===== config.mk =====
export PLATFORM = asap7
export DESIGN_NAME = lzrw1_group_packer
export DESIGN_NICKNAME = d
export VERILOG_FILES = /design/src/rtl/lzrw1_pkg.sv /design/src/rtl/lzrw1_item_encoder.sv /design/src/rtl/lzrw1_group_packer.sv
export SDC_FILE = /design/constraint.sdc
export NUM_CORES = 1
export LEC_CHECK = 0
export ABC_AREA = 1
export BUFFER_PORTS_ARGS = -buffer_cell BUFx2_ASAP7_75t_R
export CORE_ASPECT_RATIO = 1.4
export CORE_MARGIN = 1
export CORE_UTILIZATION = 55
export CORNER = WC
export DETAILED_ROUTE_END_ITERATION = 16
export PLACE_DENSITY = 0.77
export SLEW_MARGIN = 20
export SYNTH_ARGS = -nofsm -noshare
export SYNTH_HDL_FRONTEND = slang
export SYNTH_SLANG_ARGS = --single-unit

===== constraint.sdc =====
# times in ps, capacitances in fF
create_clock -name clock -period 2030 [get_ports clock]
set_input_delay 406 -clock clock [delete_from_list [all_inputs] [get_ports clock]]
set_output_delay 406 -clock clock [all_outputs]
set_load 2 [all_outputs]

===== src/rtl/lzrw1_pkg.sv =====
// Shared LZRW1 types and constants for the matcher and the group packer.
// Holds the item bundle, the packer state encoding and default field widths.
package lzrw1_pkg;

  localparam int GROUP_SIZE = 16;
  localparam int LEN_W      = 4;
  localparam int OFF_W      = 12;

  typedef struct packed {
    logic             is_copy;
    logic [7:0]       literal;
    logic [LEN_W-1:0] length;
    logic [OFF_W-1:0] offset;
  } item_t;

  typedef enum logic [1:0] {
    COLLECT,
    EMIT_CTRL,
    EMIT_DATA
  } state_t;

endpackage


===== src/rtl/lzrw1_item_encoder.sv =====
// Combinational LZRW1 item encoder: item_t -> one or two data bytes + ctrl bit.
// Ports: item in; nbytes (1|2), byte0, byte1, ctrl_bit out.
module lzrw1_item_encoder
  import lzrw1_pkg::*;
(
  input  item_t      item,
  output logic [1:0] nbytes,
  output logic [7:0] byte0,
  output logic [7:0] byte1,
  output logic       ctrl_bit
);

  always_comb begin
    ctrl_bit = item.is_copy;
    nbytes   = item.is_copy ? 2'd2 : 2'd1;
    byte1    = item.offset[7:0];
    if (item.is_copy) begin
      byte0 = {item.length, item.offset[OFF_W-1:8]};
    end else begin
      byte0 = item.literal;
    end
  end

endmodule


===== src/rtl/lzrw1_group_packer.sv =====
// LZRW1 group packer: buffers up to GROUP_SIZE items, then streams ctrl bytes
// followed by item bytes. Ports: item valid/ready in, byte valid/ready out,
// group_done pulse and wrapping bytes_out/groups_out counters.
module lzrw1_group_packer
  import lzrw1_pkg::*;
#(
  parameter int GROUP_SIZE = 16,
  parameter int LEN_W      = 4,
  parameter int OFF_W      = 12,
  parameter int CNT_W      = 32
) (
  input  logic             clock,
  input  logic             reset,
  input  logic             item_valid,
  output logic             item_ready,
  input  logic             item_is_copy,
  input  logic [7:0]       item_literal,
  input  logic [LEN_W-1:0] item_length,
  input  logic [OFF_W-1:0] item_offset,
  input  logic             item_last,
  output logic             out_valid,
  input  logic             out_ready,
  output logic [7:0]       out_byte,
  output logic             out_last,
  output logic             group_done,
  output logic [CNT_W-1:0] bytes_out,
  output logic [CNT_W-1:0] groups_out
);

  localparam int NCB  = GROUP_SIZE / 8;
  localparam int NBUF = 2 * GROUP_SIZE;
  localparam int PW   = $clog2(NBUF + 1);
  localparam int CW   = $clog2(GROUP_SIZE + 1);

  if (LEN_W + OFF_W != 16) begin : g_bad_fields
    $error("lzrw1_group_packer: LEN_W + OFF_W must equal 16");
  end
  if (LEN_W != lzrw1_pkg::LEN_W) begin : g_bad_len
    $error("lzrw1_group_packer: LEN_W must match lzrw1_pkg");
  end
  if ((GROUP_SIZE % 8) != 0 || GROUP_SIZE < 8 || GROUP_SIZE > 32) begin : g_bad_gs
    $error("lzrw1_group_packer: GROUP_SIZE must be 8, 16, 24 or 32");
  end

  state_t                state_q, state_d;
  logic [GROUP_SIZE-1:0] ctrl_q, ctrl_d;
  logic [7:0]            buf_q [NBUF];
  logic [7:0]            buf_d [NBUF];
  logic [PW-1:0]         data_ptr_q, data_ptr_d;
  logic [PW-1:0]         rd_ptr_q, rd_ptr_d;
  logic [CW-1:0]         item_cnt_q, item_cnt_d;
  logic [1:0]            cidx_q, cidx_d;
  logic                  last_flag_q, last_flag_d;
  logic                  group_done_q, group_done_d;
  logic [CNT_W-1:0]      bytes_q, bytes_d;
  logic [CNT_W-1:0]      groups_q, groups_d;

  item_t      item;
  logic [1:0] enc_n;
  logic [7:0] enc_b0;
  logic [7:0] enc_b1;
  logic       enc_ctrl;
  logic [7:0] ctrl_byte;
  logic [7:0] data_byte;
  logic       hs;
  logic       data_final;
  logic [CW-1:0] cnt_next;

  assign item = '{
    is_copy: item_is_copy,
    literal: item_literal,
    length:  item_length,
    offset:  item_offset
  };

  lzrw1_item_encoder u_enc (
    .item     (item),
    .nbytes   (enc_n),
    .byte0    (enc_b0),
    .byte1    (enc_b1),
    .ctrl_bit (enc_ctrl)
  );

  assign item_ready = (state_q == COLLECT);
  assign out_valid  = (state_q != COLLECT);
  assign hs         = out_valid && out_ready;
  assign data_final = (rd_ptr_q + PW'(1)) == data_ptr_q;
  assign cnt_next   = item_cnt_q + CW'(1);

  assign group_done = group_done_q;
  assign bytes_out  = bytes_q;
  assign groups_out = groups_q;

  always_comb begin
    ctrl_byte = 8'h00;
    for (int i = 0; i < NCB; i++) begin
      if (2'(i) == cidx_q) ctrl_byte = ctrl_q[8*i +: 8];
    end
    data_byte = 8'h00;
    for (int i = 0; i < NBUF; i++) begin
      if (PW'(i) == rd_ptr_q) data_byte = buf_q[i];
    end
  end

  always_comb begin
    state_d      = state_q;
    ctrl_d       = ctrl_q;
    buf_d        = buf_q;
    data_ptr_d   = data_ptr_q;
    rd_ptr_d     = rd_ptr_q;
    item_cnt_d   = item_cnt_q;
    cidx_d       = cidx_q;
    last_flag_d  = last_flag_q;
    group_done_d = 1'b0;
    groups_d     = groups_q;
    bytes_d      = bytes_q + CNT_W'(hs);
    out_byte     = 8'h00;
    out_last     = 1'b0;

    case (state_q)
      COLLECT: begin
        if (item_valid) begin
          for (int i = 0; i < NBUF; i++) begin
            if (PW'(i) == data_ptr_q) buf_d[i] = enc_b0;
            if (enc_n == 2'd2 && PW'(i) == data_ptr_q + PW'(1)) begin
              buf_d[i] = enc_b1;
            end
          end
          for (int i = 0; i < GROUP_SIZE; i++) begin
            if (CW'(i) == item_cnt_q) ctrl_d[i] = enc_ctrl;
          end
          data_ptr_d = data_ptr_q + PW'(enc_n);
          item_cnt_d = cnt_next;
          if (cnt_next == CW'(GROUP_SIZE) || item_last) begin
            state_d     = EMIT_CTRL;
            last_flag_d = item_last;
            cidx_d      = 2'd0;
          end
        end
      end
      EMIT_CTRL: begin
        out_byte = ctrl_byte;
        if (hs) begin
          if (cidx_q == 2'(NCB - 1)) begin
            state_d  = EMIT_DATA;
            rd_ptr_d = '0;
          end else begin
            cidx_d = cidx_q + 2'd1;
          end
        end
      end
      EMIT_DATA: begin
        out_byte = data_byte;
        out_last = last_flag_q && data_final;
        if (hs) begin
          rd_ptr_d = rd_ptr_q + PW'(1);
          if (data_final) begin
            state_d      = COLLECT;
            group_done_d = 1'b1;
            groups_d     = groups_q + CNT_W'(1);
            ctrl_d       = '0;
            data_ptr_d   = '0;
            item_cnt_d   = '0;
            last_flag_d  = 1'b0;
          end
        end
      end
      default: state_d = COLLECT;
    endcase
  end

  always_ff @(posedge clock or posedge reset) begin
    if (reset) begin
      state_q      <= COLLECT;
      ctrl_q       <= '0;
      for (int i = 0; i < NBUF; i++) buf_q[i] <= 8'h00;
      data_ptr_q   <= '0;
      rd_ptr_q     <= '0;
      item_cnt_q   <= '0;
      cidx_q       <= 2'd0;
      last_flag_q  <= 1'b0;
      group_done_q <= 1'b0;
      bytes_q      <= '0;
      groups_q     <= '0;
    end else begin
      state_q      <= state_d;
      ctrl_q       <= ctrl_d;
      buf_q        <= buf_d;
      data_ptr_q   <= data_ptr_d;
      rd_ptr_q     <= rd_ptr_d;
      item_cnt_q   <= item_cnt_d;
      cidx_q       <= cidx_d;
      last_flag_q  <= last_flag_d;
      group_done_q <= group_done_d;
      bytes_q      <= bytes_d;
      groups_q     <= groups_d;
    end
  end

endmodule


==> qor.yml, run 1 <==
status:
  status: "completed"
job:
  maxCapViolCount: 0
setup_path:
  crit_path_top_delay_cell: "AND2x2"
  timing.rr.end: "ctrl_q[13]$_DFFE_PP0P_"
  endpoint_kind: "primary output"
  crit_chain: "AND2x2, NAND2x1, INVx1, AO22x1, OR4x1, NOR2x1, AOI21x1, OAI21x1, NAND3x1, AOI21x1, OAI21x1, BUFx2"
  path_max_fanout: 30
  crit_arrival_ps: 842
  worstPathRequired_ps: 1624
  critical_path_class: "register to primary output"
  ff2ff_path_depth: 14
  timing.reg2reg.setup_slack_ps: 1093
  worstReg2RegStart: "rd_ptr_q[4]$_DFFE_PP0P_"
  startpoint_type: "register"
  critical-path-max-stage-delay_ps: 128
timing:
  finalSetupViolations: 0
  fmax_mhz: 801
  timing_hold_violations_final: 0
  tns_ps: 0
  fin_crit_sh_pct: 61.5
  grt_setup_unrepaired: "no"
  worst_pin_slew_ps: 255
  skew_ps: 18.0
  max_slew_margin_pct: 20.4
  slew_violations: 0
  min_period_ps: 1248
clock_network:
  cts_max_path_buffers: 3
  cts_sinks: 359
  clockRootBuffer: "BUFx8"
  postCtsSetupBuffers: 0
  cts_hold_buf: 0
  cts_resized: 0
  path_clk_slew_ps: 26
  tritoncts: "built"
  cts_buffers: 20
  insertion_delay_ps: 137
  htree_num_levels: 1
cells_and_area:
  fillers: 3222
  seq_area_um2: 136
  fin_area_um2: 379
  area_delta_synth_final_pct: 9.13
  nets: 3060
  diodes: 0
  multi_input_area_um2: 183
  drive_above_1_share_pct: 16.8
  final_cells: 3261
die:
  fp.dieW_um: 23.2
  die_h_um: 31.7
  die_area_um2: 738
  pin_count: 106
  core_um2: 623
  initial_core_util_pct: 55.8
  rows: 109
route:
  routed_wl_um: 9760
  firstDrtPassIters: 4
  vias_per_cell: 8.03
  drc: 0
  wire_per_inst_um: 2.99
  ant_nets: 0
  first_iter_violations: 767
  vias: 26200
worst_hold_path:
  holdPathStages: 1
  hold_start: "groups_out[8]$_DFFE_PP0P_"
  min_to: "groups_out[8]$_DFFE_PP0P_"
  min_path_type: "register to register"
place:
  dp_hpwl_um: 7380
  place_area_um2: 369
  finalWeightedCongestion: 0.748
  port_buffers: 105
  dp_cells: 3210
grt:
  grt_use_total_pct: 15.7
  grt_max_degree: 74
  overflow: 0
  grt_pass1_wl_um: 14100
  grt_pass1_vias: 23200
synthesis:
  synthCells: 2649
  synth_area_per_cell_um2: 0.131
  seq_area_frac_synth_pct: 39.2
  ys_async_sr_fraction_pct: 100
  synth_warnings: 1
  synth_cell_types: 41
  yosys_register_bits: 359
  synth-main-ff-cell: "DFFASRHQNx1"
  syn_area_um2: 347
power:
  worst_ir_drop_vdd_mv: 0.819
  p_leak_nw: 3850
  p_per_area_nw_per_um2: 1230
[worst max-delay path: cells and delay by family (launching register included)]
kind / cells / cell delay [ps]
buffers and inverters: 2 / 85
AND/OR/NAND/NOR: 5 / 350
flip-flops: 1 / 126
AO/OA/AOI/OAI: 5 / 141
[logic make-up after synthesis]
group | count (synthesis) | synth area share [%]
xor+xnor | 65 | 3.00
buf+inv | 508 | 8.10
simple gates | 946 | 25.4
compound gates | 770 | 24.3
flops | 359 | 39.2
other cells | 1 | 0.0126
[cell usage in the layout, fill, tap and decap left out, types with 27 or more instances in the layout]
master,Yosys,routed
XOR2x2,64,64
AO21x1,389,389
NAND3x1,34,34
AND4x1,27,27
INVx1,322,319
TIEHIx1,1,359
DFFASRHQNx1,359,359
OA21x2,140,140
AOI211x1,107,107
BUFx2,171,149
OAI21x1,28,28
AND3x1,98,98
AND2x2,30,30
AOI21x1,36,36
NAND2x1,223,223
NOR2x1,457,457
[worst max-delay path by stage]
stage	depth (start not counted)	from	slack [ps]	end
3_5_place_dp	12	rd_ptr_q[4]$_DFFE_PP0P_	942	out_byte[5]
4_1_cts	12	rd_ptr_q[4]$_DFFE_PP0P_	795	out_byte[5]
2_1_floorplan	1	reset	759	buf_q[0]$_DFFE_PP0P_
5_1_grt	12	rd_ptr_q[4]$_DFFE_PP0P_	766	out_byte[5]
6_report	12	rd_ptr_q[4]$_DFFE_PP0P_	782	out_byte[5]
3_3_place_gp	12	rd_ptr_q[4]$_DFFE_PP0P_	954	out_byte[5]
[Yosys cell counts (4+ instances only)]
cell | count | share of area (%)
OA21x2 | 140 | 4.1
NOR2x2 | 7 | 0.29
OA22x2 | 11 | 0.46
AND4x1 | 27 | 0.79
NOR2x1 | 457 | 12
AO221x1 | 9 | 0.38
BUFx2 | 171 | 3.6
AO22x1 | 7 | 0.26
AND3x1 | 98 | 2.5
INVx2 | 6 | 0.10
AOI22x1 | 19 | 0.80
AO21x1 | 389 | 9.8
DFFASRHQNx1 | 359 | 39
NAND2x2 | 14 | 0.59
OA211x2 | 8 | 0.27
OR3x1 | 14 | 0.35
BUFx6f | 4 | 0.17
OR2x2 | 10 | 0.25
NAND3x1 | 34 | 1.6
OR4x1 | 9 | 0.26
INVx1 | 322 | 4.1
OAI22x1 | 6 | 0.25
OAI21x1 | 28 | 0.94
NAND2x1 | 223 | 5.6
AND5x1 | 8 | 0.27
XOR2x2 | 64 | 3.0
NOR3x1 | 12 | 0.55
AOI21x1 | 36 | 1.2
AOI211x1 | 107 | 5.4
AND2x2 | 30 | 0.76
AO32x1 | 7 | 0.23
[sequential cells by signal, summed over array words and instances (netlist names)]
signal,count
buf_q,256
bytes_out,32
groups_out,32
ctrl_q,16
data_ptr_q,6
rd_ptr_q,6
item_cnt_q,5
cidx_q,2
state_q,2
group_done,1
last_flag_q,1
[metrics by stage]
| stage | setup WS [ps] | hold WS, ps | utilization, % | total power, W |
|---|---|---|---|---|
| after detailed placement | 942 | 86.8 | 59.2 | 0.000347 |
| final | 782 | 87.5 | 60.9 | 0.000466 |
| after floorplan | 759 | 79.9 | - | 0.000317 |
| after global routing | 766 | 89.2 | 60.9 | 0.000477 |
| after CTS | 795 | 86.7 | 60.5 | 0.000462 |
| after global placement | 954 | 85.1 | 58.9 | 0.000345 |
[metal layers]
layer | vias to the layer above | track usage (%) | wire length, µm
M1 | 9076 | - | -
M6 | 6 | 0.0597 | 4
M3 | 2295 | 34.7 | 5130
M5 | 8 | 7.02 | 701
M2 | 14500 | 31.3 | 2670
M4 | 350 | 3.00 | 1230
M7 | - | 0.280 | 20
[area by class of cell]
| cell class | instances | share of cell area, % |
|---|---|---|
| Tie cell | 359 | 4.14 |
| Multi-Input combinational cell | 1781 | 48.3 |
| Clock inverter | 4 | 0.165 |
| Timing Repair Buffer | 180 | 4.01 |
| Sequential cell | 359 | 35.9 |
| Tap cell | 218 | 1.68 |
| Clock buffer | 31 | 1.95 |
| Inverter | 329 | 3.85 |
[report_power, final]
part | leakage (nW) | internal (W) | total, W | switching, W
Combinational | 2820 | 0.0000664 | 0.000178 | 0.000108
Sequential | 867 | 0.000154 | 0.000171 | 0.0000159
Clock | 163 | 0.0000598 | 0.000118 | 0.0000579
Total | 3850 | 0.000280 | 0.000466 | 0.000182
No activity file was read; power rests on OpenSTA's default activity.
==> run 2, diff against run 1 <==
- ABC_AREA: 1 -> 0
- PLACE_DENSITY: 0.77 -> 0.74
- clock period: 2030 -> 1170 ps (I/O delays scaled with it)
==> qor.yml, run 2 <==
status:
  status: "completed"
timing:
  tns_ps: 0
  timing_hold_violations_final: 0
  worst_pin_slew_ps: 257
  fin_crit_sh_pct: 97.0
  skew_ps: 14.5
  finalSetupViolations: 0
  grt_setup_unrepaired: "no"
  slew_violations: 0
  min_period_ps: 1135
  max_slew_margin_pct: 19.8
  fmax_mhz: 881
clock_network:
  cts_buffers: 21
  cts_hold_buf: 0
  cts_sinks: 359
  insertion_delay_ps: 136
  cts_resized: 0
  htree_num_levels: 1
  cts_max_path_buffers: 3
  path_clk_slew_ps: 26
  postCtsSetupBuffers: 0
  tritoncts: "built"
  clockRootBuffer: "BUFx8"
cells_and_area:
  largest_reg_flops: 256
  nets: 2800
  mostFrequentLayoutCells: "NAND2x1 (500), OA21x2 (461), DFFASRHQNx1 (359), TIEHIx1 (359), AO21x1 (192)"
  fillers: 3087
  mostFrequentLayoutCell: "NAND2x1"
  fin_area_um2: 360
  area_delta_synth_final_pct: 9.16
  diodes: 0
  utilization_pct: 60.9
  multi_input_area_um2: 175
  drive_above_1_share_pct: 32.0
  regMostFlops: "buf_q"
  seq_area_um2: 136
synthesis:
  yosys-top-cells-count: "NAND2x1 (500), OA21x2 (461), DFFASRHQNx1 (359)"
  synth_area_leaders: "DFFASRHQNx1 (41%), OA21x2 (14%), NAND2x1 (13%)"
  synth_top_area_cell: "DFFASRHQNx1"
  seq_area_frac_synth_pct: 41.3
  synth_warnings: 1
  synth_area_per_cell_um2: 0.136
  yosys_register_bits: 359
  synth_cell_types: 34
  synth_top_area_share_pct: 41.3
  syn_area_um2: 330
  synthCells: 2426
  ys_async_sr_fraction_pct: 100
  synth-main-ff-cell: "DFFASRHQNx1"
  synth.most_common_cell: "NAND2x1"
route:
  firstDrtPassIters: 5
  vias_per_cell: 8.24
  drc: 0
  vias: 24700
  ant_nets: 0
  routed_wl_um: 9090
  first_iter_violations: 736
  wl_m3_um: 4780
  m2_length_um: 2630
  wire_per_inst_um: 3.03
  wl_m4_um: 1140
grt:
  grt_pass1_wl_um: 13000
  gr-usage-m4_pct: 2.90
  grt_max_degree: 83
  busiest_layer: "M3"
  grtUsagem2_pct: 32.5
  overflow: 0
  grt_use_m3_pct: 33.0
  grt_pass1_vias: 21100
  grt_use_total_pct: 15.2
setup_path:
  critical-path-max-stage-delay_ps: 155
  endpoint_kind: "primary output"
  critical_path.top_delay_family: "simple AND/OR/NAND/NOR gates"
  crit_arrival_ps: 901
  crit_chain: "INVx1, NAND2x1, OR2x2, OA211x2, AND4x1, AND4x1, OA222x2, AND4x1, OAI21x1, BUFx2"
  path_max_fanout: 22
  worstPathRequired_ps: 936
  crit_path_top_delay_cell: "DFFASRHQNx1"
  cp_common_cell: "AND4x1"
  critical_path_class: "register to primary output"
  startpoint_type: "register"
  path_buf_inv: 2
  worstReg2RegStart: "rd_ptr_q[2]$_DFFE_PP0P_"
  startpoint: "rd_ptr_q[1]$_DFFE_PP0P_"
power:
  p_leak_nw: 3770
  worst_ir_drop_vdd_mv: 1.97
  p_per_area_nw_per_um2: 3170
  power_w: 0.00114
die:
  initial_core_util_pct: 55.8
  rows: 106
  pin_count: 106
  core_um2: 590
  die_area_um2: 702
  die_h_um: 31.0
  fp.dieW_um: 22.7
job:
  maxCapViolCount: 0
place:
  port_buffers: 105
  finalWeightedCongestion: 0.666
  place_area_um2: 348
  dp_hpwl_um: 6370
worst_hold_path:
  hold_start: "groups_out[6]$_DFFE_PP0P_"
  min_path_type: "register to register"
## run 2: metal layers
metal,share of wire [%],up-vias
M7,0.20,-
M6,0.099,6
M5,5.5,12
M4,13,242
M3,53,2133
M2,29,13700
M1,-,8595
## run 2: through the flow
stage | instances | hold slack [ps] | worst slack (ps)
floorplan | 2784 | 84.6 | 71.4
global placement | 2942 | 87.5 | 186
detailed placement | 2946 | 90.0 | 175
CTS | 2983 | 89.7 | 32.1
global route | 2996 | 93.4 | 30.4
finish | 2996 | 90.9 | 35.3
## run 2: where the power goes
part | total, W | leakage (nW) | internal (W) | switching, W
Clock | 0.000214 | 175 | 0.000112 | 0.000102
Sequential | 0.000471 | 1010 | 0.000377 | 0.0000924
Combinational | 0.000454 | 2590 | 0.000236 | 0.000215
Total | 0.00114 | 3770 | 0.000726 | 0.000409
## run 2: cell type report
class	count	area share [%]
multi-input cells	1775	48.7
tie cells	359	4.37
well taps	212	1.72
repair buffers	154	3.84
flip-flops and latches	359	37.8
clock inverters	4	0.113
inverters	100	1.24
clock buffers	33	2.22
## run 2: final timing paths
kind                       depth (start not counted)  slack [ps]                          to
max                                               10          35                 out_byte[4]
min                                                1          91   groups_out[6]$_DFFE_PP0P_
max reg2reg                                        9         293  groups_out[31]$_DFFE_PP0P_
min reg2reg                                        1          91   groups_out[6]$_DFFE_PP0P_
max in group asynchronous                          4         766       buf_q[78]$_DFFE_PP0P_
min in group asynchronous                          2         123  groups_out[19]$_DFFE_PP0P_
## run 2: cells by family after synthesis
logic type | share of synthesized area (%)
buffers and inverters | 5.58
AOI/OAI and AO/OA | 25.5
other | 0.0133
DFF | 41.3
and+or+nand+nor | 24.6
xor gates and xnor gates | 2.97
## run 2: worst reg2reg max path: stages (launching register included)
cell	delay, ps
DFFASRHQNx1	159
OR4x1	120
XNOR2x2	58
AND2x2	28
OA211x2	62
NAND3x1	64
OR5x1	110
OR5x1	115
OR5x1	84
XNOR2x2	46
==> run 3, diff against run 2 <==
- CTS_BUF_LIST: not set -> BUFx8_ASAP7_75t_R
- PLACE_DENSITY: 0.74 -> 0.85
==> qor.yml, run 3 (synthesis results as in run 2) <==
route:
  vias: 25400
  routed_wl_um: 9090
  m2_length_um: 2310
  ant_nets: 0
  wire_per_inst_um: 3.00
  vias_per_cell: 8.39
  firstDrtPassIters: 4
  top_layer_used: "M7"
  drc: 0
  wl_m4_um: 1220
  first_iter_violations: 902
  wl_m3_um: 4840
timing:
  tns_ps: 0
  hold_slack_ps: 88.7
  fin_crit_sh_pct: 98.1
  max_slew_margin_pct: 20.5
  fmax_mhz: 872
  grt_setup_unrepaired: "no"
  min_period_ps: 1147
  worst_pin_slew_ps: 254
  timing_hold_violations_final: 0
  slew_violations: 0
  finalSetupViolations: 0
  skew_ps: 12.1
clock_network:
  cts_hold_buf: 0
  htree_num_levels: 2
  postCtsSetupBuffers: 0
  clockRootBuffer: "BUFx8"
  path_clk_slew_ps: 25
  cts_buffers: 42
  cts_max_path_buffers: 3
  tritoncts: "built"
  cts_sinks: 359
  cts_resized: 0
  insertion_delay_ps: 128
cells_and_area:
  mostFrequentLayoutCells: "NAND2x1 (500), OA21x2 (461), DFFASRHQNx1 (359), TIEHIx1 (359), AO21x1 (192)"
  regMostFlops: "buf_q"
  final_cells: 3030
  utilization_pct: 61.5
  drive_above_1_share_pct: 32.3
  largest_reg_flops: 256
  mostFrequentLayoutCell: "NAND2x1"
  area_delta_synth_final_pct: 10.2
  nets: 2818
  diodes: 0
  fillers: 2856
setup_path:
  path_max_fanout: 22
  crit_arrival_ps: 913
  timing.rr.end: "groups_out[31]$_DFFE_PP0P_"
  endpoint_kind: "primary output"
  critical_path_class: "register to primary output"
  startpoint_type: "register"
  ff2ff_path_depth: 9
  timing.reg2reg.setup_slack_ps: 290
  worstReg2RegStart: "rd_ptr_q[2]$_DFFE_PP0P_"
  worstPathRequired_ps: 936
worst_hold_path:
  min_to: "groups_out[6]$_DFFE_PP0P_"
  hold_start: "groups_out[6]$_DFFE_PP0P_"
  min_path_type: "register to register"
  holdPathStages: 1
die:
  rows: 106
  die_h_um: 31.0
  die_area_um2: 702
  initial_core_util_pct: 55.8
  fp.dieW_um: 22.7
  core_um2: 590
  pin_count: 106
power:
  p_per_area_nw_per_um2: 3190
  power_w: 0.00116
  worst_ir_drop_vdd_mv: 1.61
  p_leak_nw: 3810
grt:
  grt_use_total_pct: 15.1
  grt_max_degree: 80
  grt_pass1_wl_um: 13100
  grt_pass1_vias: 21900
  overflow: 0
place:
  dp_hpwl_um: 6320
  finalWeightedCongestion: 0.699
  port_buffers: 105
  dp_cells: 2937
status:
  status: "completed"
job:
  maxCapViolCount: 0
-- run 3: cell types whose count changed in the layout (fill, tap and decap cells not counted), moves of 2 or more --
cell | previous run | this run
BUFx12f | 5 | 7
INVx4 | 0 | 2
BUFx6f | 7 | 1
BUFx2 | 129 | 117
INVx3 | 3 | 1
BUFx3 | 9 | 7
BUFx16f | 18 | 5
BUFx5 | 3 | 6
INVx1 | 98 | 111
INVx2 | 0 | 4
BUFx8 | 7 | 53
-- run 3: worst max-delay path by stage --
stage,to,cells after the start,slack (ps),start
6_report,out_byte[0],10,23,rd_ptr_q[0]$_DFFE_PP0P_
5_1_grt,out_byte[2],10,5,rd_ptr_q[4]$_DFFE_PP0P_
4_1_cts,out_byte[7],10,36,rd_ptr_q[4]$_DFFE_PP0P_
3_5_place_dp,out_byte[7],10,175,rd_ptr_q[4]$_DFFE_PP0P_
3_3_place_gp,out_byte[7],10,185,rd_ptr_q[4]$_DFFE_PP0P_
2_1_floorplan,buf_q[0]$_DFFE_PP0P_,1,71,reset
-- run 3: critical path, stage by stage (launching register included) --
cell and delay (ps):
DFFASRHQNx1 156, INVx1 74, NAND2x1 135, OR2x2 88, OA222x2 55, AND5x1 62
AND5x1 65, AO221x1 44, AO21x1 37, AOI22x1 22, BUFx2 37
-- run 3: report_power, final --
part / internal (W) / switching (W) / leakage [nW]
combinational: 0.000237 / 0.000219 / 2620
clock: 0.000123 / 0.000103 / 189
sequential: 0.000377 / 0.0000934 / 1010
-- run 3: routing by layer --
metal / GRT usage (%) / vias to the layer above
M1: - / 8647
M2: 29.9 / 13800
M3: 33.4 / 2633
M4: 3.05 / 363
M5: 6.88 / 16
M6: 0.00898 / 10
M7: 0.845 / -
-- run 3: stage by stage --
step | cell area, µm² | setup WS [ps]
2_1_floorplan | 345 | 71.4
6_report | 363 | 22.8
3_3_place_gp | 347 | 185
5_1_grt | 363 | 5.01
4_1_cts | 358 | 35.8
3_5_place_dp | 348 | 175
-- run 3: layout make-up --
type	instances	area, µm²	share of cell area, %
tap	212	6.18	1.70
inverter	100	4.48	1.23
sequential	359	136	37.5
tie	359	15.7	4.32
clock buffer	53	9.27	2.55
clock inverter	21	1.21	0.333
multi-input combinational	1775	175	48.2
timing repair buffer	151	15.1	4.17
